**config.mk**
```make
export PLATFORM = ihp-sg13g2
export DESIGN_NAME = i2c_rx_byte
export DESIGN_NICKNAME = d
export VERILOG_FILES = /design/src/rtl/i2c_rx_byte.sv
export SDC_FILE = /design/constraint.sdc
export NUM_CORES = 1
export LEC_CHECK = 0
export ABC_AREA = 1
export BUFFER_PORTS_ARGS = -buffer_cell sg13g2_buf_2
export CAP_MARGIN = 20
export CORE_UTILIZATION = 35
export CTS_CLUSTER_DIAMETER = 60
export DETAILED_ROUTE_END_ITERATION = 10
export PLACE_DENSITY = 0.55
export SYNTH_ARGS = -nofsm -noshare
export SYNTH_HDL_FRONTEND = slang
export SYNTH_SLANG_ARGS = --single-unit
```
**constraint.sdc**
```tcl
create_clock -name clk -period 2.5 [get_ports clk]
set_input_delay 0.125 -clock clk [delete_from_list [all_inputs] [get_ports clk]]
set_output_delay 0.125 -clock clk [all_outputs]
set_load 0.02 [all_outputs]
```
**src/rtl/i2c_rx_byte.sv**
```systemverilog
// I2C byte receiver: tracks SCL from edge pulses, detects START/STOP, shifts in
// 8 bits MSB first and sequences the ACK bit window. All outputs are registered.
module i2c_rx_byte (
    input  logic       clk,
    input  logic       rst,
    input  logic       rising_edge_found,
    input  logic       falling_edge_found,
    input  logic       sda_in,
    output logic [7:0] rx_data,
    output logic       byte_received,
    output logic       ack_prep,
    output logic       ack_done,
    output logic       start_found,
    output logic       stop_found
);

    typedef enum logic [1:0] {StIdle, StRecv, StAckWait, StAck} state_e;

    state_e      state_q, state_d;
    logic        scl_level_q, scl_level_d;
    logic        sda_prev_q;
    logic [3:0]  cnt_q, cnt_d;
    logic [7:0]  shift_q, shift_d;
    logic [7:0]  rx_data_q, rx_data_d;
    logic        byte_q, byte_d;
    logic        ack_prep_q, ack_prep_d;
    logic        ack_done_q, ack_done_d;
    logic        start_q, start_d;
    logic        stop_q, stop_d;

    logic edge_any, rise_v, fall_v, start_det, stop_det;

    // A coincident rise/fall pair is ambiguous and is dropped entirely.
    assign edge_any  = rising_edge_found | falling_edge_found;
    assign rise_v    = rising_edge_found & ~falling_edge_found;
    assign fall_v    = falling_edge_found & ~rising_edge_found;
    assign start_det = scl_level_q & sda_prev_q & ~sda_in & ~edge_any;
    assign stop_det  = scl_level_q & ~sda_prev_q & sda_in & ~edge_any;

    always_comb begin
        scl_level_d = scl_level_q;
        if (rise_v) begin
            scl_level_d = 1'b1;
        end else if (fall_v) begin
            scl_level_d = 1'b0;
        end
    end

    always_comb begin
        state_d    = state_q;
        cnt_d      = cnt_q;
        shift_d    = shift_q;
        rx_data_d  = rx_data_q;
        byte_d     = 1'b0;
        ack_prep_d = ack_prep_q;
        ack_done_d = 1'b0;
        start_d    = 1'b0;
        stop_d     = 1'b0;
        if (start_det) begin
            start_d    = 1'b1;
            state_d    = StRecv;
            cnt_d      = 4'd0;
            shift_d    = 8'h00;
            ack_prep_d = 1'b0;
        end else if (stop_det) begin
            stop_d     = 1'b1;
            state_d    = StIdle;
            ack_prep_d = 1'b0;
        end else begin
            case (state_q)
                StIdle: ;
                StRecv: begin
                    if (rise_v) begin
                        shift_d = {shift_q[6:0], sda_in};
                        cnt_d   = cnt_q + 4'd1;
                        if (cnt_q == 4'd7) begin
                            rx_data_d = {shift_q[6:0], sda_in};
                            byte_d    = 1'b1;
                            state_d   = StAckWait;
                        end
                    end
                end
                StAckWait: begin
                    if (fall_v) begin
                        state_d    = StAck;
                        ack_prep_d = 1'b1;
                    end
                end
                StAck: begin
                    if (fall_v) begin
                        ack_prep_d = 1'b0;
                        ack_done_d = 1'b1;
                        cnt_d      = 4'd0;
                        state_d    = StRecv;
                    end
                end
                default: state_d = StIdle;
            endcase
        end
    end

    always_ff @(posedge clk or posedge rst) begin
        if (rst) begin
            state_q     <= StIdle;
            scl_level_q <= 1'b1;
            sda_prev_q  <= 1'b1;
            cnt_q       <= 4'd0;
            shift_q     <= 8'h00;
            rx_data_q   <= 8'h00;
            byte_q      <= 1'b0;
            ack_prep_q  <= 1'b0;
            ack_done_q  <= 1'b0;
            start_q     <= 1'b0;
            stop_q      <= 1'b0;
        end else begin
            state_q     <= state_d;
            scl_level_q <= scl_level_d;
            sda_prev_q  <= sda_in;
            cnt_q       <= cnt_d;
            shift_q     <= shift_d;
            rx_data_q   <= rx_data_d;
            byte_q      <= byte_d;
            ack_prep_q  <= ack_prep_d;
            ack_done_q  <= ack_done_d;
            start_q     <= start_d;
            stop_q      <= stop_d;
        end
    end

    assign rx_data       = rx_data_q;
    assign byte_received = byte_q;
    assign ack_prep      = ack_prep_q;
    assign ack_done      = ack_done_q;
    assign start_found   = start_q;
    assign stop_found    = stop_q;

endmodule

```
==> summary.md, run 1 <==
| Metric | Value |
|---|---|
| Tmin final | 1140 ps |
| Slowest cell on crit path | dfrbpq_1 |
| First-pass DRT Iterations | 4 |
| Root Buffer | buf_4 |
| Tcrit/Tclk final | 45.59% |
| Area Growth Syn to Fin | 10.98% |
| Post-Syn Instances | around 140 |
| Slew margin rel. | roughly nine tenths |
| Crit path capture | rx_data[4] |
| Status | finished clean |
| Synthesized area | ~2300 um2 |
| Final nets | between 150 and 200 |
| Worst flop-to-flop path endpoint | rx_data[4] |
| Starting density of the core | 37.37% |
| Core area | 6060 um2 |
| Top post-synthesis cells by count | nand2_1 (34), dfrbpq_1 (28), inv_1 (19) |
| # setup viols final | 0 |
| Multiplexer share of the synthesized area | 0% |
| CTS Hold Bufs | 0 |
| XOR/XNOR share of the synthesized area | 1.923% |
| Clock Skew | 4.727 ps |
| Resized cells post-CTS | 0 |
| Clock-pin slew on the worst setup and hold paths | approximately 50 ps |
| Primary FF master, synth | dfrbpq_1 |
| Syn. warnings | 1 |
| Layout cell share with drive strength beyond 1 | 19.88% |
| DPL Wire Length | 2515 um |
| Instance area at placement | around 2400 um2 |
| Simple-gate portion of the synthesized area | 23.08% |
| Iter 0 DRT Violations | 34 |
| Placed insts | 161 |
| Worst path required time | 2570 ps |
| Die extent in x | 115.4 um |
| Post-CTS Setup Repair Bufs | 0 |
| Sequential fraction of the synthesis area | roughly three fifths |
| Crit Path Class | flip-flop to flip-flop |
| DRC | 0 |
| Routed length per instance | approximately 20 um |
| Number of core rows | 20 |
| CP Max Fanout | 8 |
| Largest cells by area after synthesis | dfrbpq_1 (61%), nand2_1 (11%), o21ai_1 (6.8%) |
| First-pass GRT wire length | 5731 um |
| Peak supply drop | approximately 3.6 mV |
| Most used cell, CP | buf_1 |
| Critical Path Start Type | flip-flop |
| RR Startpoint | cnt_q[0] |
| Cells on worst reg2reg path | 6 |
| Port bufs | 17 |
| Net Count, Synth | 144 |
| Worst Tran Pin Value | 240.9 ps |
| MaxCap Viol Count | 0 |
| Final Cell Area | 2513 um2 |
| Global route overflow | 0 |
| Ant diodes | 0 |
| R2R Setup Slk | 1360 ps |
| Yosys top cell area share | 60.58% |
| Setup Total Neg Slack | 0 ps |
| Max-fanout violation count | 0 |
| Initial antenna violation count | 0 |
| Cts bufs inserted | 5 |
| CP endpoint kind | flip-flop |
| Vias | 918 |
| Clock net sink count | 28 |
| Slew Limit Fails | 0 |
| Synth Register Bits | 28 |
| Arrival @ worst endpoint | 1210 ps |
| Pwr/cell area | 447.5 nW/um2 |
| Hold Vio Cnt, Final | 0 |
| Largest net degree at the start of global routing | 9 |
| Fillers | 386 |
| Largest family of logic cells by synthesized area | simple AND/OR/NAND/NOR gates |
| Clk Latency, worst-skew pair | 200 ps |
| Total GRT Usage | 3.860% |
| Clock buffer depth | 2 |
| Post-Syn Area per Cell | 16.29 um2 |
| Number of nets with antenna violations after routing | 0 |
| RSZ-0062 raised after global routing | no |
| Max Clk Rate | 877.4 MHz |
| CP Launch Point | cnt_q[0] |
| Worst-path cell chain | nand3_1, nor2b_1, nand2_2, buf_1, buf_1, o21ai_1 |
| I/O pins | 18 |
| Static leakage | around 230 nW |
| Vias in the first global route | 1014 |
| Number of library cell types mapped by synthesis | 15 |
| Die Y | 115.4 um |
| Final wirelength | 3304 um |
| Min-Delay Path Class | primary input to flip-flop |
| Synth area leader | dfrbpq_1 |
| GPL Wtd Cong | 0.4518 |
| Post-synthesis compound-gate area fraction | 7.612% |
| Die footprint | 13330 um2 |
| Vias per inst | approximately 5.5 |
| H-tree Lvls | 2 |
| Largest stage delay, worst path | 240 ps |
| Layout Cells excl Fill | 166 |
| Most common cell in the synthesized netlist | nand2_1 |
| CTS tree | built |
| Tap cells | 0 |
-- cells in the final DEF (no fill, tap or decap) --
cell type and n:
nand2_2 5, nor2_1 11, nor2_2 3, nand3_1 10, nor3_1 1, xnor2_1 2
inv_2 3, a21oi_1 2, nor2b_1 1, buf_1 7, buf_4 5, dfrbpq_1 28
buf_2 17, xor2_1 1, nand2_1 34, o21ai_1 17, inv_1 19
-- metal layers --
layer	global-route usage, %	share of wire (%)	vias up	wire length [um]
Metal1	-	-	508	-
Metal2	9.594	54	404	1776
Metal3	6.261	46	6	1513
Metal4	0	0.39	0	13
Metal5	0	0	-	0
-- final cells by class --
class,count,area (um2),share of cell area (%)
clock buffer,5,72.58,2.888
multi-input combinational,87,738.5,29.39
sequential,28,1372,54.59
inverter,22,125.2,4.982
timing repair buffer,24,205.0,8.159
-- through the flow --
| step | power, mW | util, % | hold WS, ps | setup WS [ps] |
|---|---|---|---|---|
| after floorplan | 0.9163 | - | 195.3 | 1684 |
| after global placement | 0.9638 | 40.27 | 280.9 | 1441 |
| after detailed placement | 0.9680 | 40.27 | 283.1 | 1359 |
| after CTS | 1.133 | 41.47 | 75.35 | 1344 |
| after global routing | 1.185 | 41.47 | 80.32 | 1238 |
| final | 1.124 | 41.47 | 84.50 | 1360 |
-- critical path: cells and delay by family, from the launching register on --
kind / cells / cell delay (ps)
buffers and inverters: 2 / 310
DFF: 1 / 240
and+or+nand+nor: 3 / 370
AOI/OAI and AO/OA: 1 / 100
-- report_power, final --
part	internal, mW	switching [mW]
Sequential	0.736	0.0429
Combinational	0.0767	0.102
Clock	0.0741	0.0927
-- sequential cells by signal (all words and copies together) (netlist names) --
name and flops:
shift_q 7, stop_found 1, cnt_q 4, byte_received 1, start_found 1, ack_done 1
sda_prev_q 1, scl_level_q 1, state_q 2, ack_prep 1, rx_data 8
-- kinds of logic after synthesis --
family / count (synthesis)
flops: 28
buf+inv: 24
xor+xnor: 3
simple gates: 65
compound gates: 19
-- worst min path at each step --
stage	from	endpoint	cells after the start
2_1_floorplan	sda_in	sda_prev_q	1
3_3_place_gp	rx_data[4]	rx_data[4]	2
3_5_place_dp	rx_data[6]	rx_data[6]	2
4_1_cts	sda_in	sda_prev_q	2
5_1_grt	sda_in	sda_prev_q	2
6_report	sda_in	sda_prev_q	2
(Power assumes the default switching activity.)
==> inputs of run 2 (changes only) <==
--- a/config.mk
+++ b/config.mk
@@ -5,13 +5,13 @@
 export SDC_FILE = /design/constraint.sdc
 export NUM_CORES = 1
 export LEC_CHECK = 0
-export ABC_AREA = 1
+export ABC_AREA = 0
 export BUFFER_PORTS_ARGS = -buffer_cell sg13g2_buf_2
 export CAP_MARGIN = 20
 export CORE_UTILIZATION = 35
 export CTS_CLUSTER_DIAMETER = 60
 export DETAILED_ROUTE_END_ITERATION = 10
-export PLACE_DENSITY = 0.55
+export PLACE_DENSITY = 0.57
 export SYNTH_ARGS = -nofsm -noshare
 export SYNTH_HDL_FRONTEND = slang
 export SYNTH_SLANG_ARGS = --single-unit
==> constraint.sdc (replaced) <==
create_clock -name clk -period 0.9 [get_ports clk]
set_input_delay 0.045 -clock clk [delete_from_list [all_inputs] [get_ports clk]]
set_output_delay 0.045 -clock clk [all_outputs]
set_load 0.02 [all_outputs]
==> run 2 against run 1 <==
The run now ends with setup timing unresolved. Critical path depth decreased by 1. Largest cell class unchanged. Setup slack got worse by 1400 ps. Combinational power increased to 4.4 times the previous value. Cell count decreased by 0.60%. Power increased to 3.1 times the previous value. Wire length increased by 11%. Area after synthesis decreased by 0.40%. Cell area increased by 11%. Die area decreased by 0.29%. Clock skew about the same. Synthesized cell count decreased by 19%.
==> summary.md, run 2 <==
| Metric | Value |
|---|---|
| Worst Hold Path EP | sda_prev_q |
| Worst hold start | sda_in |
| Vias in the first global route | 977 (-3.6%) |
| Global route overflow | 0 (unchanged) |
| Largest cells by area after synthesis | dfrbpq_1 (61%), mux2_1 (8.0%), nand2_1 (6.1%) |
| Clk Latency, worst-skew pair | 190 ps (about the same) |
| First-pass DRT Iterations | 4 (unchanged) |
| Sequential fraction of the synthesis area | 60.82% (+0.24 points) |
| Cells on worst reg2reg path | 5 (-1) |
| Min-Delay Path Class | primary input to flip-flop |
| Critical Path Start Type | flip-flop |
| R2R Setup Slk | -20 ps (-1380 ps) |
| First-pass GRT wire length | 6069 um (+5.9%) |
| Slowest cell on crit path | dfrbpq_2 |
| Final setup margin | -18.86 ps (-1379 ps) |
| Worst hold stages | 2 (unchanged) |
| I/O pins | 18 (unchanged) |
| Vias | 925 (+0.76%) |
| Place WS | -48.37 ps (-1408 ps) |
| Syn. warnings | 1 (unchanged) |
| Tmin final | 918.9 ps (-220.8 ps) |
| Max-fanout violation count | 0 (unchanged) |
| Starting density of the core | 37.44% (+0.074 points) |
| Tap cells | 0 (unchanged) |
| Top post-synthesis cells by count | dfrbpq_1 (28), nand2_1 (19), a21oi_1 (10), mux2_1 (10), inv_1 (9) |
| Clock-pin slew on the worst setup and hold paths | 50 ps (about the same) |
| Synthesized area | 2255 um2 (-0.40%) |
| Pwr/cell area | 1267 nW/um2 (+180%) |
| Static leakage | 216.8 nW (-5.5%) |
| Layout cell share with drive strength beyond 1 | 27.27% (+7.4 points) |
| Cts bufs inserted | 5 (unchanged) |
| Number of library cell types mapped by synthesis | 25 (+10) |
| Most common cell in the synthesized netlist | dfrbpq_1 |
| Crit path max-delay family | simple AND/OR/NAND/NOR gates |
| Instance area at placement | 2544 um2 (+4.2%) |
| Ant diodes | 0 (unchanged) |
| Vias per inst | 5.606 (+1.4%) |
| CP Max Fanout | 3 (-5) |
| Die extent in x | 115.3 um (-0.14%) |
| Yosys top cell area share | 60.82% (+0.24 points) |
| MaxCap Viol Count | 0 (unchanged) |
| Primary FF master, synth | dfrbpq_1 |
| Most common cell after layout, fill and taps aside | dfrbpq_1 |
| Final wirelength | 3661 um (+11%) |
| Die footprint | 13290 um2 (-0.29%) |
| Status | finished, violations left |
| Port bufs | 17 (unchanged) |
| Footprint of the multi-input gates | 796.5 um2 (+7.9%) |
| Total GRT Usage | 3.989% (+0.13 points) |
| RR Startpoint | state_q[1] |
| Slew Limit Fails | 0 (unchanged) |
| Area Growth Syn to Fin | 23.49% |
| Net Count, Synth | 117 (-19%) |
| Clock buffer depth | 2 (unchanged) |
| Post-Syn Instances | 112 (-19%) |
| Slew margin rel. | 93.05% (+2.7 points) |
| Final Cell Area | 2785 um2 (+11%) |
| Critical path buffers and inverters | 1 (-1) |
| Routed length per instance | 22.19 um (+11%) |
| Wire length on Metal2 | 1982 um (+12%) |
| Failing checks | setup timing |
| RSZ-0062 raised after global routing | yes |
| Number of core rows | 20 (unchanged) |
| CP endpoint kind | flip-flop |
| Final core occ | 46.23% (+4.8 points) |
| Max reg flops | 8 (unchanged) |
| GPL Wtd Cong | 0.4623 (+2.3%) |
| Tcrit/Tclk final | 102.1% (+57 points) |
| CTS tree | built |
| Fillers | 361 (-6.5%) |
| Worst-path cell chain | nand2b_2, nor4_2, buf_2, nor3_2, mux2_1 |
| Root Buffer | buf_4 |
| Number of nets with antenna violations after routing | 0 (unchanged) |
| Clock Skew | 5.223 ps (+0.4960 ps) |
| Worst Tran Pin Value | 174.4 ps (-66.50 ps) |
| Post-Syn Area per Cell | 20.14 um2 (+24%) |
| Largest net degree at the start of global routing | 9 (unchanged) |
| DPL Wire Length | 2736 um (+8.8%) |
| Max Clk Rate | 1088 MHz (+24%) |
| Hold Vio Cnt, Final | 0 (unchanged) |
| Metal3 WL post-DR | 1574 um (+4.0%) |
| Worst flop-to-flop path endpoint | state_q[0] |
| Largest stage delay, worst path | 200 ps (-40 ps) |
| Initial antenna violation count | 0 (unchanged) |
| DRC | 0 (unchanged) |
| CTS Hold Bufs | 0 (unchanged) |
| Final Power | 3.528 mW (+210%) |
| Die Y | 115.3 um (-0.14%) |
| # setup viols final | 2 (+2) |
| Metal4 wire length | 104 um (+700%) |
| Iter 0 DRT Violations | 36 (+5.9%) |
| Core area | 6024 um2 (-0.60%) |
| Most frequent cells in the layout | dfrbpq_1 (26), buf_2 (23), buf_1 (22) |
| Seq. cell area | 1375 um2 (+0.26%) |
| Final nets | 169 (-2.3%) |
| Arrival @ worst endpoint | 1000 ps (-210 ps) |
| Peak supply drop | 26.16 mV (+620%) |
| Synth Register Bits | 28 (unchanged) |
| Worst path required time | 980 ps (-1590 ps) |
| Crit Path Class | flip-flop to flip-flop |
| Synth area leader | dfrbpq_1 |
| H-tree Lvls | 2 (unchanged) |
| Clock net sink count | 28 (unchanged) |
-- run 2: logic make-up (layout without fill, tap and decap cells) --
| family | Yosys count | count (layout) | share of synthesized area (%) |
|---|---|---|---|
| and+or+nand+nor | 42 | 42 | 17.30 |
| DFF | 28 | 28 | 60.82 |
| AOI/OAI and AO/OA | 19 | 19 | 8.286 |
| buffers and inverters | 12 | 65 | 4.907 |
| muxes | 10 | 10 | 8.045 |
| xor gates and xnor gates | 1 | 1 | 0.6436 |
-- run 2: routing by layer --
| layer | part of all wire [%] | up-vias | global-route usage, % |
|---|---|---|---|
| Metal5 | 0 | - | 0 |
| Metal4 | 2.8 | 0 | 0 |
| Metal3 | 43 | 18 | 6.104 |
| Metal2 | 54 | 401 | 10.42 |
| Metal1 | - | 506 | - |
-- run 2: area by class of cell --
class                   instances  area share (%)
multi-input cells              72           28.60
clock buffers                   8           3.388
flip-flops and latches         28           49.38
inverters                       9           1.759
repair buffers                 48           16.87
-- run 2: power breakdown --
part | internal [mW] | switching, mW | total [mW]
registers | 2.12 | 0.122 | 2.24
logic | 0.400 | 0.386 | 0.786
clock network | 0.243 | 0.257 | 0.500
-- run 2: worst max path at each step --
stage | startpoint | endpoint | slack [ps] | depth (start not counted)
5_1_grt | scl_level_q | shift_q[6] | -70 | 5
3_5_place_dp | cnt_q[1] | rx_data[5] | -50 | 4
6_report | state_q[1] | state_q[0] | -20 | 5
2_1_floorplan | cnt_q[0] | rx_data[0] | 8 | 4
3_3_place_gp | cnt_q[2] | rx_data[1] | -20 | 4
4_1_cts | cnt_q[0] | state_q[0] | -20 | 5
-- run 2: timing repair --
item                                    in CTS  in global routing
pin swaps                                    2                  7
setup buffers                                4                  7
endpoints found under the setup margin       8                 21
endpoints found under the hold margin        0                  0
gates resized for setup                      2                  8
-- run 2: per-stage QoR --
step | cells | setup TNS (ps) | hold slack, ps
finish | 165 | -18.92 | 50.33
CTS | 159 | -28.23 | 44.41
global placement | 147 | -134.0 | 251.8
global route | 165 | -930.2 | 47.83
detailed placement | 147 | -312.1 | 251.3
floorplan | 112 | 0 | 124.4
==> inputs of run 3 (changes only) <==
--- a/config.mk
+++ b/config.mk
@@ -9,9 +9,11 @@
 export BUFFER_PORTS_ARGS = -buffer_cell sg13g2_buf_2
 export CAP_MARGIN = 20
 export CORE_UTILIZATION = 35
+export CTS_BUF_LIST = sg13g2_buf_8
 export CTS_CLUSTER_DIAMETER = 60
 export DETAILED_ROUTE_END_ITERATION = 10
 export PLACE_DENSITY = 0.57
+export SETUP_SLACK_MARGIN = 0.1
 export SYNTH_ARGS = -nofsm -noshare
 export SYNTH_HDL_FRONTEND = slang
 export SYNTH_SLANG_ARGS = --single-unit
==> run 3 against run 2 <==
The flow still finishes with violations (setup timing). First-iteration DRC count up 8.3%. Clock power up 46%. Global-route usage grew 0.29 points. Die area is the same. Wire length grew 6.9%. Cell area increased by 5.1%. Fmax is 0.20% higher. Largest cell class unchanged.
==> summary.md, run 3 (same netlist as run 2, synthesis figures left out) <==
| Metric | Value |
|---|---|
| Hold Vio Cnt, Final | 0 (unchanged) |
| Critical Path Start Type | flip-flop |
| Critical path buffers and inverters | 1 (unchanged) |
| Root Buffer | buf_8 |
| Slowest cell on crit path | dfrbpq_2 |
| Global route overflow | 0 (unchanged) |
| Area Growth Syn to Fin | 29.77% |
| Footprint of the multi-input gates | 858.2 um2 (+7.7%) |
| Clock Skew | 1.857 ps (-3.367 ps) |
| Final core occ | 48.58% (+2.3 points) |
| Worst Tran Pin Value | 205.3 ps (+30.96 ps) |
| Slew margin rel. | 91.81% (-1.2 points) |
| Crit path max-delay family | simple AND/OR/NAND/NOR gates |
| CP endpoint kind | flip-flop |
| H-tree Lvls | 2 (unchanged) |
| Worst path required time | 930 ps (-50 ps) |
| Place WS | -47.29 ps (+1.088 ps) |
| Clock-pin slew on the worst setup and hold paths | 30 ps (-20 ps) |
| Iter 0 DRT Violations | 39 (+8.3%) |
| Peak supply drop | 7.474 mV (-71%) |
| I/O pins | 18 (unchanged) |
| Max reg flops | 8 (unchanged) |
| Die Y | 115.3 um (unchanged) |
| Total GRT Usage | 4.284% (+0.29 points) |
| Seq. cell area | 1377 um2 (+0.13%) |
| Most frequent cells in the layout | buf_2 (27), dfrbpq_1 (25), buf_1 (18) |
| Cts bufs inserted | 5 (unchanged) |
| GPL Wtd Cong | 0.4665 (+0.91%) |
| Clock buffer depth | 2 (unchanged) |
| Final setup margin | -17.04 ps (+1.816 ps) |
| # setup viols final | 5 (+3) |
| Slew Limit Fails | 0 (unchanged) |
| Worst-path cell chain | nand2b_2, nor4_2, buf_2, mux2_1 |
| Tap cells | 0 (unchanged) |
| Final nets | 172 (+1.8%) |
| Vias in the first global route | 1040 (+6.4%) |
| First-pass GRT wire length | 6364 um (+4.9%) |
| Ant diodes | 0 (unchanged) |
| Vias per inst | 5.720 (+2.0%) |
| Instance area at placement | 2551 um2 (+0.29%) |
| DRC | 0 (unchanged) |
| RSZ-0062 raised after global routing | yes |
| Clock net sink count | 28 (unchanged) |
| Final Cell Area | 2927 um2 (+5.1%) |
| Min-Delay Path Class | primary input to flip-flop |
| Failing checks | setup timing |
| Die footprint | 13290 um2 (unchanged) |
| Arrival @ worst endpoint | 950 ps (-50 ps) |
| Fillers | 373 (+3.3%) |
| First-pass DRT Iterations | 4 (unchanged) |
| Tcrit/Tclk final | 101.9% (-0.20 points) |
| Setup Total Neg Slack | -62.85 ps (-43.93 ps) |
| Final wirelength | 3913 um (+6.9%) |
| Die extent in x | 115.3 um (unchanged) |
| Max Clk Rate | 1090 MHz (+0.20%) |
| MaxCap Viol Count | 0 (unchanged) |
| Vias | 961 (+3.9%) |
| Routed length per instance | 23.29 um (+5.0%) |
| Layout cell share with drive strength beyond 1 | 38.10% (+11 points) |
| Port bufs | 17 (unchanged) |
| Static leakage | 206.4 nW (-4.8%) |
| Largest stage delay, worst path | 190 ps (about the same) |
| Crit Path Class | flip-flop to flip-flop |
| Status | finished, violations left |
| DPL Wire Length | 2738 um (about the same) |
| Tmin final | 917.0 ps (-1.816 ps) |
| Most common cell after layout, fill and taps aside | buf_2 |
| Largest net degree at the start of global routing | 9 (unchanged) |
| Initial antenna violation count | 0 (unchanged) |
| Core area | 6024 um2 (unchanged) |
| CP Max Fanout | 4 (+1) |
| Max-fanout violation count | 0 (unchanged) |
| CTS tree | built |
| Pwr/cell area | 1306 nW/um2 (+3.1%) |
| Number of core rows | 20 (unchanged) |
| Starting density of the core | 37.44% (unchanged) |
| Number of nets with antenna violations after routing | 0 (unchanged) |
| Clk Latency, worst-skew pair | 150 ps (-40 ps) |
[run 3: cell count changes in the layout (fill, tap and decap cells not counted)]
cell      previous run  this run
buf_2               23        27
a21oi_1              9         3
nor2_1               4         3
buf_1               22        18
buf_4                7         1
nand2_2              0         7
nor2_2               1         2
dfrbpq_1            26        25
a21oi_2              1         7
inv_1                9        12
nand2_1             19        12
buf_8                4        10
dfrbpq_2             2         3
[run 3: final timing paths]
kind	from	end	slack, ps	cells past startpoint
worst max-delay path	state_q[1]	rx_data[7]	-20	4
worst min-delay path	sda_in	sda_prev_q	90	2
worst max register to register	state_q[1]	rx_data[7]	-20	4
worst min register to register	shift_q[5]	shift_q[6]	300	2
max in group asynchronous	rst	ack_done	380	3
min in group asynchronous	rst	scl_level_q	250	2
[run 3: cell type report]
class | instances | share of cell area [%]
Sequential cell | 28 | 47.06
Multi-Input combinational cell | 72 | 29.32
Timing Repair Buffer | 51 | 17.36
Clock buffer | 5 | 4.030
Inverter | 9 | 1.674
Clock inverter | 3 | 0.5580
[run 3: layer usage]
layer,routed length (um),global-route usage (%)
Metal4,27,0
Metal3,1655,6.602
Metal5,3,0
Metal2,2227,11.12
[run 3: where the power goes]
| part | total [mW] | internal (mW) | switching, mW |
|---|---|---|---|
| Sequential | 2.27 | 2.13 | 0.140 |
| Clock | 0.730 | 0.421 | 0.308 |
| Combinational | 0.821 | 0.420 | 0.401 |
[run 3: through the flow]
| stage | hold WS (ps) | instances | power (mW) |
|---|---|---|---|
| 3_5_place_dp | 253.9 | 150 | 2.920 |
| 5_1_grt | 106.7 | 168 | 3.991 |
| 4_1_cts | 95.78 | 167 | 3.739 |
| 6_report | 93.83 | 168 | 3.823 |
| 3_3_place_gp | 253.6 | 150 | 2.900 |
| 2_1_floorplan | 124.4 | 112 | 2.673 |
[run 3: what timing repair did]
| item | CTS | global route |
|---|---|---|
| hold buffers | 0 | 0 |
| setup buffers | 9 | 1 |
| pin swaps | 7 | 8 |
| setup endpoints to repair | 23 | 24 |
| endpoints found under the hold margin | 0 | 0 |
| resized for setup | 14 | 20 |
